==> src/rtl/seg_scan_driver.sv <==
// Multiplexed seven-segment scanner: cycles each digit position through a dark
// anti-ghosting gap, a one-cycle code fetch, and a lit dwell.
module seg_scan_driver #(
  parameter int NUM_DIGITS   = 8,
  parameter int SHOW_CYCLES  = 100000,
  parameter int BLANK_CYCLES = 1000
) (
  input  logic       clk,
  input  logic       rst_n,
  input  logic       en,
  input  logic [7:0] digit_code,
  output logic [2:0] digit_sel,
  output logic [7:0] anode_n,
  output logic [6:0] seg_n,
  output logic       dp_n
);

  localparam int MAXC  = (SHOW_CYCLES > BLANK_CYCLES) ? SHOW_CYCLES : BLANK_CYCLES;
  localparam int CNT_W = (MAXC > 1) ? $clog2(MAXC) : 1;
  localparam logic [CNT_W-1:0] B_LAST   = CNT_W'(BLANK_CYCLES - 1);
  localparam logic [CNT_W-1:0] S_LAST   = CNT_W'(SHOW_CYCLES - 1);
  localparam logic [2:0]       SEL_LAST = 3'(NUM_DIGITS - 1);

  typedef enum logic [1:0] {BLANK, LOAD, SHOW} state_t;

  state_t           state, state_nxt;
  logic [CNT_W-1:0] cnt, cnt_nxt;
  logic [2:0]       sel_nxt;
  logic [7:0]       code, code_nxt;
  logic [7:0]       anode_nxt;
  logic [6:0]       seg_nxt;

  function automatic logic [6:0] decode(input logic [7:0] c);
    case (c)
      8'd0:    decode = 7'h40;
      8'd1:    decode = 7'h79;
      8'd2:    decode = 7'h24;
      8'd3:    decode = 7'h30;
      8'd4:    decode = 7'h19;
      8'd5:    decode = 7'h12;
      8'd6:    decode = 7'h02;
      8'd7:    decode = 7'h78;
      8'd8:    decode = 7'h00;
      8'd9:    decode = 7'h10;
      8'hFF:   decode = 7'h7F;
      default: decode = 7'h3F;
    endcase
  endfunction

  always_comb begin
    state_nxt = state;
    cnt_nxt   = cnt;
    sel_nxt   = digit_sel;
    code_nxt  = code;
    if (!en) begin
      state_nxt = BLANK;
      cnt_nxt   = '0;
    end else begin
      case (state)
        BLANK: begin
          if (cnt == B_LAST) begin
            state_nxt = LOAD;
            cnt_nxt   = '0;
          end else begin
            cnt_nxt = cnt + CNT_W'(1);
          end
        end
        LOAD: begin
          code_nxt  = digit_code;
          state_nxt = SHOW;
          cnt_nxt   = '0;
        end
        SHOW: begin
          if (cnt == S_LAST) begin
            state_nxt = BLANK;
            cnt_nxt   = '0;
            sel_nxt   = (digit_sel == SEL_LAST) ? 3'd0 : digit_sel + 3'd1;
          end else begin
            cnt_nxt = cnt + CNT_W'(1);
          end
        end
        default: begin
          state_nxt = BLANK;
          cnt_nxt   = '0;
        end
      endcase
    end

    // Outputs are computed from the next state so the registered pins line up with the state register.
    anode_nxt = 8'hFF;
    seg_nxt   = 7'h7F;
    if (state_nxt == SHOW) begin
      anode_nxt = ~(8'd1 << sel_nxt);
      seg_nxt   = decode(code_nxt);
    end
  end

  always_ff @(posedge clk or negedge rst_n) begin
    if (!rst_n) begin
      state     <= BLANK;
      cnt       <= '0;
      digit_sel <= 3'd0;
      code      <= 8'hFF;
      anode_n   <= 8'hFF;
      seg_n     <= 7'h7F;
    end else begin
      state     <= state_nxt;
      cnt       <= cnt_nxt;
      digit_sel <= sel_nxt;
      code      <= code_nxt;
      anode_n   <= anode_nxt;
      seg_n     <= seg_nxt;
    end
  end

  assign dp_n = 1'b1;

endmodule

==> config.mk <==
export PLATFORM = ihp-sg13g2
export DESIGN_NAME = seg_scan_driver
export DESIGN_NICKNAME = d
export VERILOG_FILES = /design/src/rtl/seg_scan_driver.sv
export SDC_FILE = /design/constraint.sdc
export NUM_CORES = 1
export LEC_CHECK = 0
export BUFFER_PORTS_ARGS = -buffer_cell sg13g2_buf_4
export CAP_MARGIN = 25
export CORE_ASPECT_RATIO = 0.6
export CORE_MARGIN = 35
export CORE_UTILIZATION = 50
export CTS_BUF_LIST = sg13g2_buf_4 sg13g2_buf_8
export DETAILED_ROUTE_END_ITERATION = 8
export PLACE_DENSITY = 0.72
export SYNTH_ARGS = -nofsm -noshare
export SYNTH_HDL_FRONTEND = slang
export SYNTH_SLANG_ARGS = --single-unit
==> constraint.sdc <==
create_clock -name clk -period 1.5 [get_ports clk]
set_input_delay 0.075 -clock clk [delete_from_list [all_inputs] [get_ports clk]]
set_output_delay 0.075 -clock clk [all_outputs]
set_load 0.03 [all_outputs]
Word-level counts from Yosys, hierarchy flattened
Cells that the tools add are included.
{"block": "classes", "n_eq_ne": 16, "reduce_logical": 2, "muxes": 17, "bitwise_logic": 1, "add_sub_neg": 2, "n_shift": 1}
{"op": "$pmux W7 S11", "n": 1}
{"op": "$mux W17", "n": 3}
{"op": "$pmux W17 S2", "n": 1}
{"op": "$eq A8 B3 Y1 const B", "n": 4}
{"op": "$mux W8", "n": 3}
{"op": "$add A17 B1 Y17 const B", "n": 1}
{"op": "$eq A17 B10 Y1 const B", "n": 1}
{"op": "$eq A17 B17 Y1 const B", "n": 1}
{"op": "$eq A8 B2 Y1 const B", "n": 2}
{"op": "$eq A8 B4 Y1 const B", "n": 2}
{"op": "$mux W3", "n": 4}
{"op": "$eq A8 B1 Y1 const B", "n": 1}
{"op": "$eq A8 B8 Y1 const B", "n": 1}
{"op": "$logic_not A8 Y1", "n": 1}
{"op": "$not A8 Y8", "n": 1}
{"op": "$shl A1 B3 Y8 const A", "n": 1}
{"op": "$mux W7", "n": 1}
{"op": "$mux W2", "n": 3}
{"op": "$pmux W2 S3", "n": 1}
{"op": "$eq A2 B2 Y1 const B", "n": 2}
{"op": "$add A3 B1 Y3 const B", "n": 1}
{"op": "$eq A3 B3 Y1 const B", "n": 1}
{"op": "$eq A2 B1 Y1 const B", "n": 1}
{"op": "$logic_not A2 Y1", "n": 1}
{"block": "word_totals", "elab_cells": 45, "output_inout_bits": 19, "input_bits": 11, "ff_bits": 45}

Depth between registers and ports, before layout
Gate-level depths: netlist of run 1.
{"block": "depth", "word_depth": 8, "ltp_mapped": 7, "mapped_depth_nobuf": 5}

Worst setup path after synthesis of run 1
No wires, ideal clock.
{"block": "synth_timing", "path_type": "register to register", "start": "register cnt[0]", "end": "register anode_n[0]", "period_less_slack_ps": 1155, "t_arrival_ps": 1022, "required_ps": 1367, "path_buffers": 1, "path_slack_ps": 345, "stages_incl_launch_ff": 7, "setup_time_ps": 133, "path_cell_list": "dfrbpq_1 -> nand3_1 -> nor2_1 -> and4_2 -> or2_2 -> buf_8 -> nor4_1"}
{"block": "synth_via", "elab_chain_cells": 7, "word_cells_on_any_way": 13, "classes_between": "eq/ne: 3; shift: 1; mux: 8; bitwise: 1"}
{"element": "start, declared", "line": "27", "text": "logic [CNT_W-1:0] cnt, cnt_nxt;"}
{"element": "start signal, assigned", "line": "108", "text": "cnt <= cnt_nxt;"}
{"element": "parallel branches: the longest is 6 deep, another holds $eq A17 B17 Y1"}
{"element": "$mux W8 *", "line": "92", "text": "if (state_nxt == SHOW) begin"}
{"element": "end signal, assigned", "line": "111", "text": "anode_n <= anode_nxt;"}
{"element": "end, declared", "line": "13", "text": "output logic [7:0] anode_n,"}
Mark *: on every way between the ends.

Worst setup path in the final report of run 1
{"block": "layout_timing", "start": "register state[1]", "end": "register seg_n[3]"}
{"block": "layout_via", "elab_chain_cells": 6, "word_cells_on_any_way": 23, "classes_between": "eq/ne: 13; mux: 8; reduce/logical: 2"}
{"element": "start, declared", "line": "26", "text": "state_t state, state_nxt;"}
{"element": "start signal, assigned", "line": "107", "text": "state <= state_nxt;"}
{"element": "$eq A2 B1 Y1", "line": "59", "text": "case (state)"}
{"element": "$mux W8", "line": "59"}
{"element": "$mux W8", "line": "55", "text": "if (!en) begin"}
{"element": "$eq A8 B8 Y1, or another cell as far along", "line": "34", "text": "case (c)"}
{"element": "$pmux W7 S11", "line": "34"}
{"element": "$mux W7 *", "line": "92"}
{"element": "end signal, assigned", "line": "112", "text": "seg_n <= seg_nxt;"}
{"element": "end, declared", "line": "14", "text": "output logic [6:0] seg_n,"}
Mark *: on every way between the ends. The rest lies on a longest branch, timed or not.

==> results of run 1 <==
==> power breakdown <==
part	switching [mW]	internal, mW
registers	0.0124	1.63
clock network	0.254	0.226
logic	0.0538	0.0419
==> cells by family after synthesis <==
kind of cell	share of synthesized area
compound gates	0.0458
xor+xnor	0.0811
buf+inv	0.0472
flops	0.535
mux	0.0220
other cells	0.00176
simple gates	0.267
==> final timing paths <==
| kind | start | to | slack [ps] | depth (start not counted) |
|---|---|---|---|---|
| max | state[1]$_DFF_PN0_ | seg_n[3]$_DFF_PN1_ | 160 | 5 |
| min | digit_code[7] | code[7]$_DFF_PN1_ | 20 | 2 |
| max reg2reg | state[1]$_DFF_PN0_ | seg_n[3]$_DFF_PN1_ | 160 | 5 |
| min reg2reg | code[6]$_DFF_PN1_ | code[6]$_DFF_PN1_ | 300 | 2 |
| max in group asynchronous | rst_n | code[6]$_DFF_PN1_ | 970 | 3 |
| min in group asynchronous | rst_n | cnt[9]$_DFF_PN0_ | 60 | 1 |
==> registers in the layout (all words and copies together), names as in the netlist <==
register	count
digit_sel	3
cnt	17
code	8
seg_n	7
state	2
anode_n	8
==> synthesized netlist by cell type <==
cell,number,share of area
dfrbpq_1,45,0.54
nand2_1,27,0.048
nor2_1,25,0.044
inv_1,24,0.032
xor2_1,13,0.046
o21ai_1,12,0.026
nor4_1,11,0.029
nor3_1,10,0.022
xnor2_1,10,0.035
nand3_1,9,0.020
nand2b_1,8,0.018
and3_1,5,0.015
mux2_1,5,0.022
a21oi_1,4,0.0088
a22oi_1,4,0.011
and4_1,4,0.014
nand4_1,4,0.011
buf_1,3,0.0053
nor2b_1,3,0.0066
buf_2,2,0.0044
nand3b_1,2,0.0062
nor4_2,2,0.011
or2_1,2,0.0044
or3_1,2,0.0062
and2_1,1,0.0022
and4_2,1,0.0040
buf_8,1,0.0057
or2_2,1,0.0026
or4_1,1,0.0035
tiehi,1,0.0018
==> worst max-delay path, cell delays in order (launching register included) <==
cell	delay, ps
dfrbpq_1	210
nand3b_1	290
mux2_1	240
inv_1	60
o21ai_1	210
and4_1	200
==> metal layers <==
metal | track usage | routed length (um) | vias to the layer above
Metal1 | - | - | 953
Metal2 | 0.0687 | 3000 | 805
Metal3 | 0.0787 | 4100 | 8
Metal4 | 0 | 28 | 0
Metal5 | 0 | 0 | -
==> final cells by class <==
type | instances | area [um^2] | area share
flip-flops and latches | 45 | 2200 | 0.461
inverters | 24 | 131 | 0.0273
repair buffers | 48 | 579 | 0.121
multi-input cells | 166 | 1710 | 0.358
clock inverters | 3 | 16.3 | 0.00342
tie cells | 1 | 7.26 | 0.00152
clock buffers | 9 | 131 | 0.0273
==> results.toml, run 1 <==
[route]
avgViaCountPerCell = 5.97
postRouteAntennaNets = 0
routed_wl_um = 7130
drc = 0
firstDrtPassIters = 4
wl_per_cell_um = 24.1
vias = 1766
drt_iter0_drc = 69

[power_and_ir_drop]
powerDensity_mw_per_mm2 = 464
peakVddDrop_uv = 4460
leakagePower_nw = 189
p_total_mw = 2.22

[layout]
diodes = 0
syn_to_final_growth_pct = 16.1
instances_no_fill = 296
final_cell_area_mm2 = 0.00478
nFillCells = 398
final_cell_mix = "dfrbpq_1, buf_4, inv_1, nand2_1, nor2_1"
layout_commonest_cell = "dfrbpq_1"
nNetsFinal = 306
drive_above_1_share = 0.139
final_core_util = 0.638

[logic_synthesis]
syn_nets = 253
syn_area_mm2 = 0.00412
synthCells = 242
ys_ff_latch = 45
syn_avg_cell_area_um2 = 17.0
yosysWarningCount = 1
synth_cell_types = 30
synth-seq-area-share = 0.535

[place]
placedCellCount = 281
io_buffers = 28
place_area_mm2 = 0.00458
gp_congestion = 0.515
dp_slack_ps = 182
dp_hpwl_um = 5770

[setup_path]
cp_max_fo = 8
cp.required_ps = 1600
start_kind = "flop"
crit_type = "reg2reg"
critPathCaptureType = "flop"
worstPathArrival_ps = 1440

[clock_network]
cts_buffers = 9
postCtsSetupRepairBufs = 0
hold_buffers = 1
clockBufferDepth = 2
htreeDepth = 3
clkSinkCount = 45
cts_tree = "built"
cts_root_buf = "buf_4"
postCtsResizedCells = 0
clkTransAtPathRegs_ps = 50
worstSkewPairLatency_ps = 220

[floorplan]
tap-cell-count = 0
chipHeight_um = 140
start_util = 0.549
fp.dieArea_mm2 = 0.0263
die_w_um = 187
rows = 17
core_mm2 = 0.00750
ioPinCount = 30

[sta]
slew_headroom = 0.861
holdWs_ps = 19.1
clock.fmax_mhz = 746
setup_slack_ps = 159
slew_violations = 0
worstMarginPinSlew_ps = 349
period_share = 0.894
fin_setup_tns_ps = 0
rsz0062_at_grt = "false"
finalSetupViolations = 0
skew_ps = 4.40
hold_viol = 0
drv_fanout = 0
min_period_ps = 1340

[global_route]
grt_max_degree = 9
track_usage = 0.0372
overflow = 0
grt_antenna_before_repair = 0
grt_pass1_vias = 1902
grt_pass1_wl_um = 11200

[min_path]
hold_path.class = "in2reg"

[job]
cap_violations = 0

[status]
outcome = "finished clean"
Power figures use the tool's default switching activity.
==> run 2: changes to the inputs <==
--- a/config.mk
+++ b/config.mk
@@ -12,7 +12,7 @@
 export CORE_UTILIZATION = 50
 export CTS_BUF_LIST = sg13g2_buf_4 sg13g2_buf_8
 export DETAILED_ROUTE_END_ITERATION = 8
-export PLACE_DENSITY = 0.72
+export PLACE_DENSITY = 0.73
 export SYNTH_ARGS = -nofsm -noshare
 export SYNTH_HDL_FRONTEND = slang
 export SYNTH_SLANG_ARGS = --single-unit
==> run 2 against run 1 <==
  * Flip-flop and latch count unchanged
  * Clock power down 1%
  * First-iteration DRC count shrank 22%
  * Routed wire length is 3.4% higher
  * Clock-buffer cell count unchanged
  * Worst hold slack improved by 2.0 ps
  * Register-to-register slack got worse by 20 ps
  * Core utilization decreased by 0.19 points
  * Combinational power down 1%
  * Largest power group unchanged
==> results.toml, run 2 (synthesized netlist as in run 1, its figures left out) <==
[status]
outcome = "finished clean"

[clock_network]
clkTransAtPathRegs_ps = 40
clockBufferDepth = 2
postCtsResizedCells = 0
cts_buffers = 9
cts_tree = "built"
htreeDepth = 3
clkSinkCount = 45
worstSkewPairLatency_ps = 230
cts_root_buf = "buf_4"

[setup_path]
r2r_cells = 5
cp_slowest_cell = "nand3b_1"
reg2reg_slack_ps = 140
critPathCaptureType = "flop"
reg2reg_to = "seg_n[3]$_DFF_PN1_"
start_kind = "flop"
cp.required_ps = 1610
critPathMostFrequentCell = "and4_1"
cp_top_family = "simple AND/OR/NAND/NOR gates"
crit_path_max_incr_delay_ps = 300
crit_buf_inv = 1
crit_type = "reg2reg"
worstPathArrival_ps = 1470
cp_cell_sequence = "nand3b_1 > buf_1 > and4_1 > nor4_2 > and4_1"
cp_max_fo = 8
r2r_start = "state[0]$_DFF_PN0_"

[sta]
clock.fmax_mhz = 734
slew_headroom = 0.867
slew_violations = 0
rsz0062_at_grt = "false"
fin_setup_tns_ps = 0
min_period_ps = 1360
drv_fanout = 0
worstMarginPinSlew_ps = 334
skew_ps = 4.04
hold_viol = 0
finalSetupViolations = 0
period_share = 0.908

[global_route]
overflow = 0
grt_max_degree = 9
grt_pass1_vias = 1874
grt_antenna_before_repair = 0
grt_pass1_wl_um = 11700
track_usage = 0.0390

[place]
io_buffers = 28
gp_congestion = 0.516
dp_hpwl_um = 5750

[floorplan]
die_w_um = 187
chipHeight_um = 140
rows = 17
tap-cell-count = 0
fp.dieArea_mm2 = 0.0263
ioPinCount = 30
core_mm2 = 0.00750
start_util = 0.549

[route]
avgViaCountPerCell = 5.98
vias = 1758
drc = 0
routed_wl_um = 7370
drt-metal2-wl_um = 3250
drt_iter0_drc = 54
postRouteAntennaNets = 0
firstDrtPassIters = 4
wl_metal4_um = 120
wl_metal3_um = 4000
wl_per_cell_um = 25.1

[layout]
layout_commonest_cell = "dfrbpq_1"
drive_above_1_share = 0.139
top_regs = "cnt (17), anode_n (8), code (8)"
syn_to_final_growth_pct = 15.7
nFillCells = 371
final_cell_mix = "dfrbpq_1, buf_4, inv_1, nand2_1, nor2_1"
top_register = "cnt"
nNetsFinal = 304
diodes = 0
largest_reg_flops = 17

[job]
cap_violations = 0

[power_and_ir_drop]
p_total_mw = 2.21
peakVddDrop_uv = 3620
powerDensity_mw_per_mm2 = 464
leakagePower_nw = 196

[min_path]
min_to = "code[4]$_DFF_PN1_"
hold_path.class = "in2reg"
hold_path_depth = 2
hp-start = "digit_code[4]"
-- run 2: final cells by class --
class | count | area [um^2] | share of cell area
Sequential cell | 45 | 2200 | 0.463
Multi-Input combinational cell | 166 | 1710 | 0.359
Timing Repair Buffer | 46 | 564 | 0.118
Clock buffer | 9 | 131 | 0.0274
Inverter | 24 | 131 | 0.0274
Clock inverter | 3 | 16.3 | 0.00343
Tie cell | 1 | 7.26 | 0.00152
-- run 2: power by group --
group / switching, mW / internal (mW)
Clock: 0.249 / 0.226
Sequential: 0.0119 / 1.63
Combinational: 0.0531 / 0.0415
-- run 2: metal layers --
layer | share of wire | global-route usage | up-vias
Metal1 | - | - | 950
Metal2 | 0.44 | 0.0794 | 788
Metal3 | 0.54 | 0.0765 | 20
Metal4 | 0.016 | 0 | 0
Metal5 | 0 | 0 | -
-- run 2: how the worst max path moves through the flow --
stage,startpoint,endpoint,slack [ps],cells after the start
after floorplan,cnt[0]$_DFF_PN0_,anode_n[0]$_DFF_PN1_,350,6
after global placement,state[1]$_DFF_PN0_,seg_n[2]$_DFF_PN1_,220,6
after detailed placement,state[0]$_DFF_PN0_,seg_n[3]$_DFF_PN1_,180,5
after CTS,cnt[13]$_DFF_PN0_,anode_n[0]$_DFF_PN1_,160,6
after global routing,state[0]$_DFF_PN0_,seg_n[3]$_DFF_PN1_,30,5
final,state[0]$_DFF_PN0_,seg_n[3]$_DFF_PN1_,140,5
-- run 2: what timing repair did --
| item | in CTS | in global routing |
|---|---|---|
| hold buffers | 3 | 0 |
| hold endpoints to repair | 3 | 0 |
| setup buffers | 0 | 0 |
-- run 2: per-stage QoR --
| step | utilization | hold WS (ps) | worst slack, ps | area, um^2 | instances |
|---|---|---|---|---|---|
| CTS | 0.636 | 3.86 | 156 | 4760 | 294 |
| global route | 0.636 | 5.74 | 30.8 | 4760 | 294 |
| floorplan | - | 156 | 345 | 4120 | 242 |
| global placement | 0.610 | 237 | 219 | 4570 | 279 |
| finish | 0.636 | 21.0 | 138 | 4760 | 294 |
| detailed placement | 0.610 | 238 | 181 | 4570 | 279 |
-- run 2: worst register-to-register path, stage delays in order, from the launching register on --
cell and delay, ps:
dfrbpq_1 220, nand3b_1 300, buf_1 180, and4_1 110, nor4_2 240, and4_1 190
==> run 3: changes to the inputs <==
--- a/config.mk
+++ b/config.mk
@@ -9,10 +9,11 @@
 export CAP_MARGIN = 25
 export CORE_ASPECT_RATIO = 0.6
 export CORE_MARGIN = 35
-export CORE_UTILIZATION = 50
+export CORE_UTILIZATION = 35
 export CTS_BUF_LIST = sg13g2_buf_4 sg13g2_buf_8
+export CTS_CLUSTER_DIAMETER = 80
 export DETAILED_ROUTE_END_ITERATION = 8
-export PLACE_DENSITY = 0.73
+export PLACE_DENSITY = 0.54
 export SYNTH_ARGS = -nofsm -noshare
 export SYNTH_HDL_FRONTEND = slang
 export SYNTH_SLANG_ARGS = --single-unit
==> constraint.sdc (replaced) <==
create_clock -name clk -period 1.35 [get_ports clk]
set_input_delay 0.0675 -clock clk [delete_from_list [all_inputs] [get_ports clk]]
set_output_delay 0.0675 -clock clk [all_outputs]
set_load 0.03 [all_outputs]
==> run 3 against run 2 <==
  * Clock skew decreased by 1.1 ps
  * Flip-flop and latch count unchanged
  * Routed wire length about the same
  * Clock power increased by 75%
  * Worst hold slack improved by 35 ps
  * Clock-buffer cell count unchanged
  * Via count increased by 1.4%
  * Critical path depth increased by 1
  * Power increased by 25%
  * Non-clock buffer count unchanged
  * First-iteration DRC count increased by 11%
==> results.toml, run 3 (synthesized netlist as in run 1, its figures left out) <==
[status]
outcome = "finished clean"

[setup_path]
cp_top_family = "simple AND/OR/NAND/NOR gates"
cp.depth = 6
cp.required_ps = 1410
crit_type = "reg2reg"
r2r_cells = 6
crit_path_max_incr_delay_ps = 250
crit_buf_inv = 1
worstPathArrival_ps = 1350
cp_slowest_cell = "nand3b_1"
critPathCaptureType = "flop"
cp_max_fo = 8
cp_cell_sequence = "nand3b_1 > buf_1 > or3_1 > a22oi_1 > nand3_1 > and3_1"
start_kind = "flop"

[sta]
period_share = 0.954
hold_viol = 0
rsz0062_at_grt = "false"
min_period_ps = 1290
finalSetupViolations = 0
holdWs_ps = 56.3
slew_headroom = 0.898
slew_violations = 0
drv_fanout = 0
setup_slack_ps = 62.8
fin_setup_tns_ps = 0
clock.fmax_mhz = 777
skew_ps = 2.91
worstMarginPinSlew_ps = 256

[power_and_ir_drop]
intPower_mw = 2.36
combPwrFrac = 0.037
powerDensity_mw_per_mm2 = 570
peakVddDrop_uv = 5140
p_seq_frac = 0.662
swShare = 0.148
p_sw_mw = 0.408
leakagePower_nw = 411
p_total_mw = 2.76
clkPwrFrac = 0.301

[place]
placedCellCount = 282
dp_slack_ps = 105
dp_hpwl_um = 5850
io_buffers = 28
gp_congestion = 0.505
place_area_mm2 = 0.00461

[floorplan]
chipHeight_um = 154
core_mm2 = 0.0111
start_util = 0.371
ioPinCount = 30
die_w_um = 210
fp.dieArea_mm2 = 0.0323
rows = 21
tap-cell-count = 0

[clock_network]
htreeDepth = 3
cts_root_buf = "buf_8"
clockBufferDepth = 2
clkTransAtPathRegs_ps = 30
cts_tree = "built"
cts_buffers = 9
clkSinkCount = 45
worstSkewPairLatency_ps = 170
hold_buffers = 0
postCtsSetupRepairBufs = 0

[layout]
diodes = 0
syn_to_final_growth_pct = 17.8
regArea_mm2 = 0.00220
final_core_util = 0.438
drive_above_1_share = 0.153
instances_no_fill = 294
top_regs = "cnt (17), anode_n (8), code (8)"
final_cell_mix = "dfrbpq_1, buf_4, inv_1, nand2_1, nor2_1"
largest_reg_flops = 17
final_cell_area_mm2 = 0.00485
nNetsFinal = 304
nFillCells = 671
top_register = "cnt"
multi_input_area_mm2 = 0.00173
layout_commonest_cell = "dfrbpq_1"

[global_route]
track_usage = 0.0312
grt_max_degree = 9
gr-usage-metal4 = 0
top_usage_layer = "Metal3"
grt_pass1_wl_um = 11400
grtUsagemetal2 = 0.0525
overflow = 0
grt_antenna_before_repair = 0
grtUsagemetal3 = 0.0697
grt_pass1_vias = 1916

[route]
firstDrtPassIters = 4
postRouteAntennaNets = 0
drt_iter0_drc = 60
vias = 1783
avgViaCountPerCell = 6.06
drc = 0
routed_wl_um = 7380
wl_per_cell_um = 25.1

[job]
cap_violations = 0

[min_path]
hold_path_depth = 2
hold_path.class = "in2reg"
## run 3: routing by layer
| layer | wire length, um | share of wire |
|---|---|---|
| Metal4 | 101 | 0.014 |
| Metal2 | 2770 | 0.38 |
| Metal3 | 4490 | 0.61 |
| Metal5 | 16 | 0.0022 |
## run 3: area by class of cell
class,count,area share
Timing Repair Buffer,46,0.114
Tie cell,1,0.00150
Sequential cell,45,0.454
Clock buffer,9,0.0438
Inverter,24,0.0269
Multi-Input combinational cell,166,0.356
Clock inverter,3,0.00337
## run 3: final timing paths
check / from / end / slack (ps)
max: state[1]$_DFF_PN0_ / seg_n[2]$_DFF_PN1_ / 60
min: digit_code[7] / code[7]$_DFF_PN1_ / 60
max reg2reg: state[1]$_DFF_PN0_ / seg_n[2]$_DFF_PN1_ / 60
min reg2reg: code[7]$_DFF_PN1_ / code[7]$_DFF_PN1_ / 300
max in group asynchronous: rst_n / seg_n[0]$_DFF_PN1_ / 780
min in group asynchronous: rst_n / cnt[11]$_DFF_PN0_ / 100
## run 3: what timing repair did
action | in CTS | in global routing
resized for setup | 0 | 2
setup endpoints to repair | 0 | 1
hold endpoints to repair | 0 | 0
## run 3: power groups by stage
stage               Combinational [mW]  Clock (mW)  Sequential (mW)
global placement                 0.105           0             1.85
floorplan                       0.0426           0             1.85
detailed placement               0.102           0             1.85
CTS                              0.103       0.850             1.83
finish                           0.102       0.832             1.83
global route                     0.114       0.895             1.83
## run 3: worst register-to-register path, delay by kind of cell, from the launching register on
family          cells  stage delay [ps]
compound gates      1              140
flops               1              200
simple gates        4              640
buf+inv             1              200
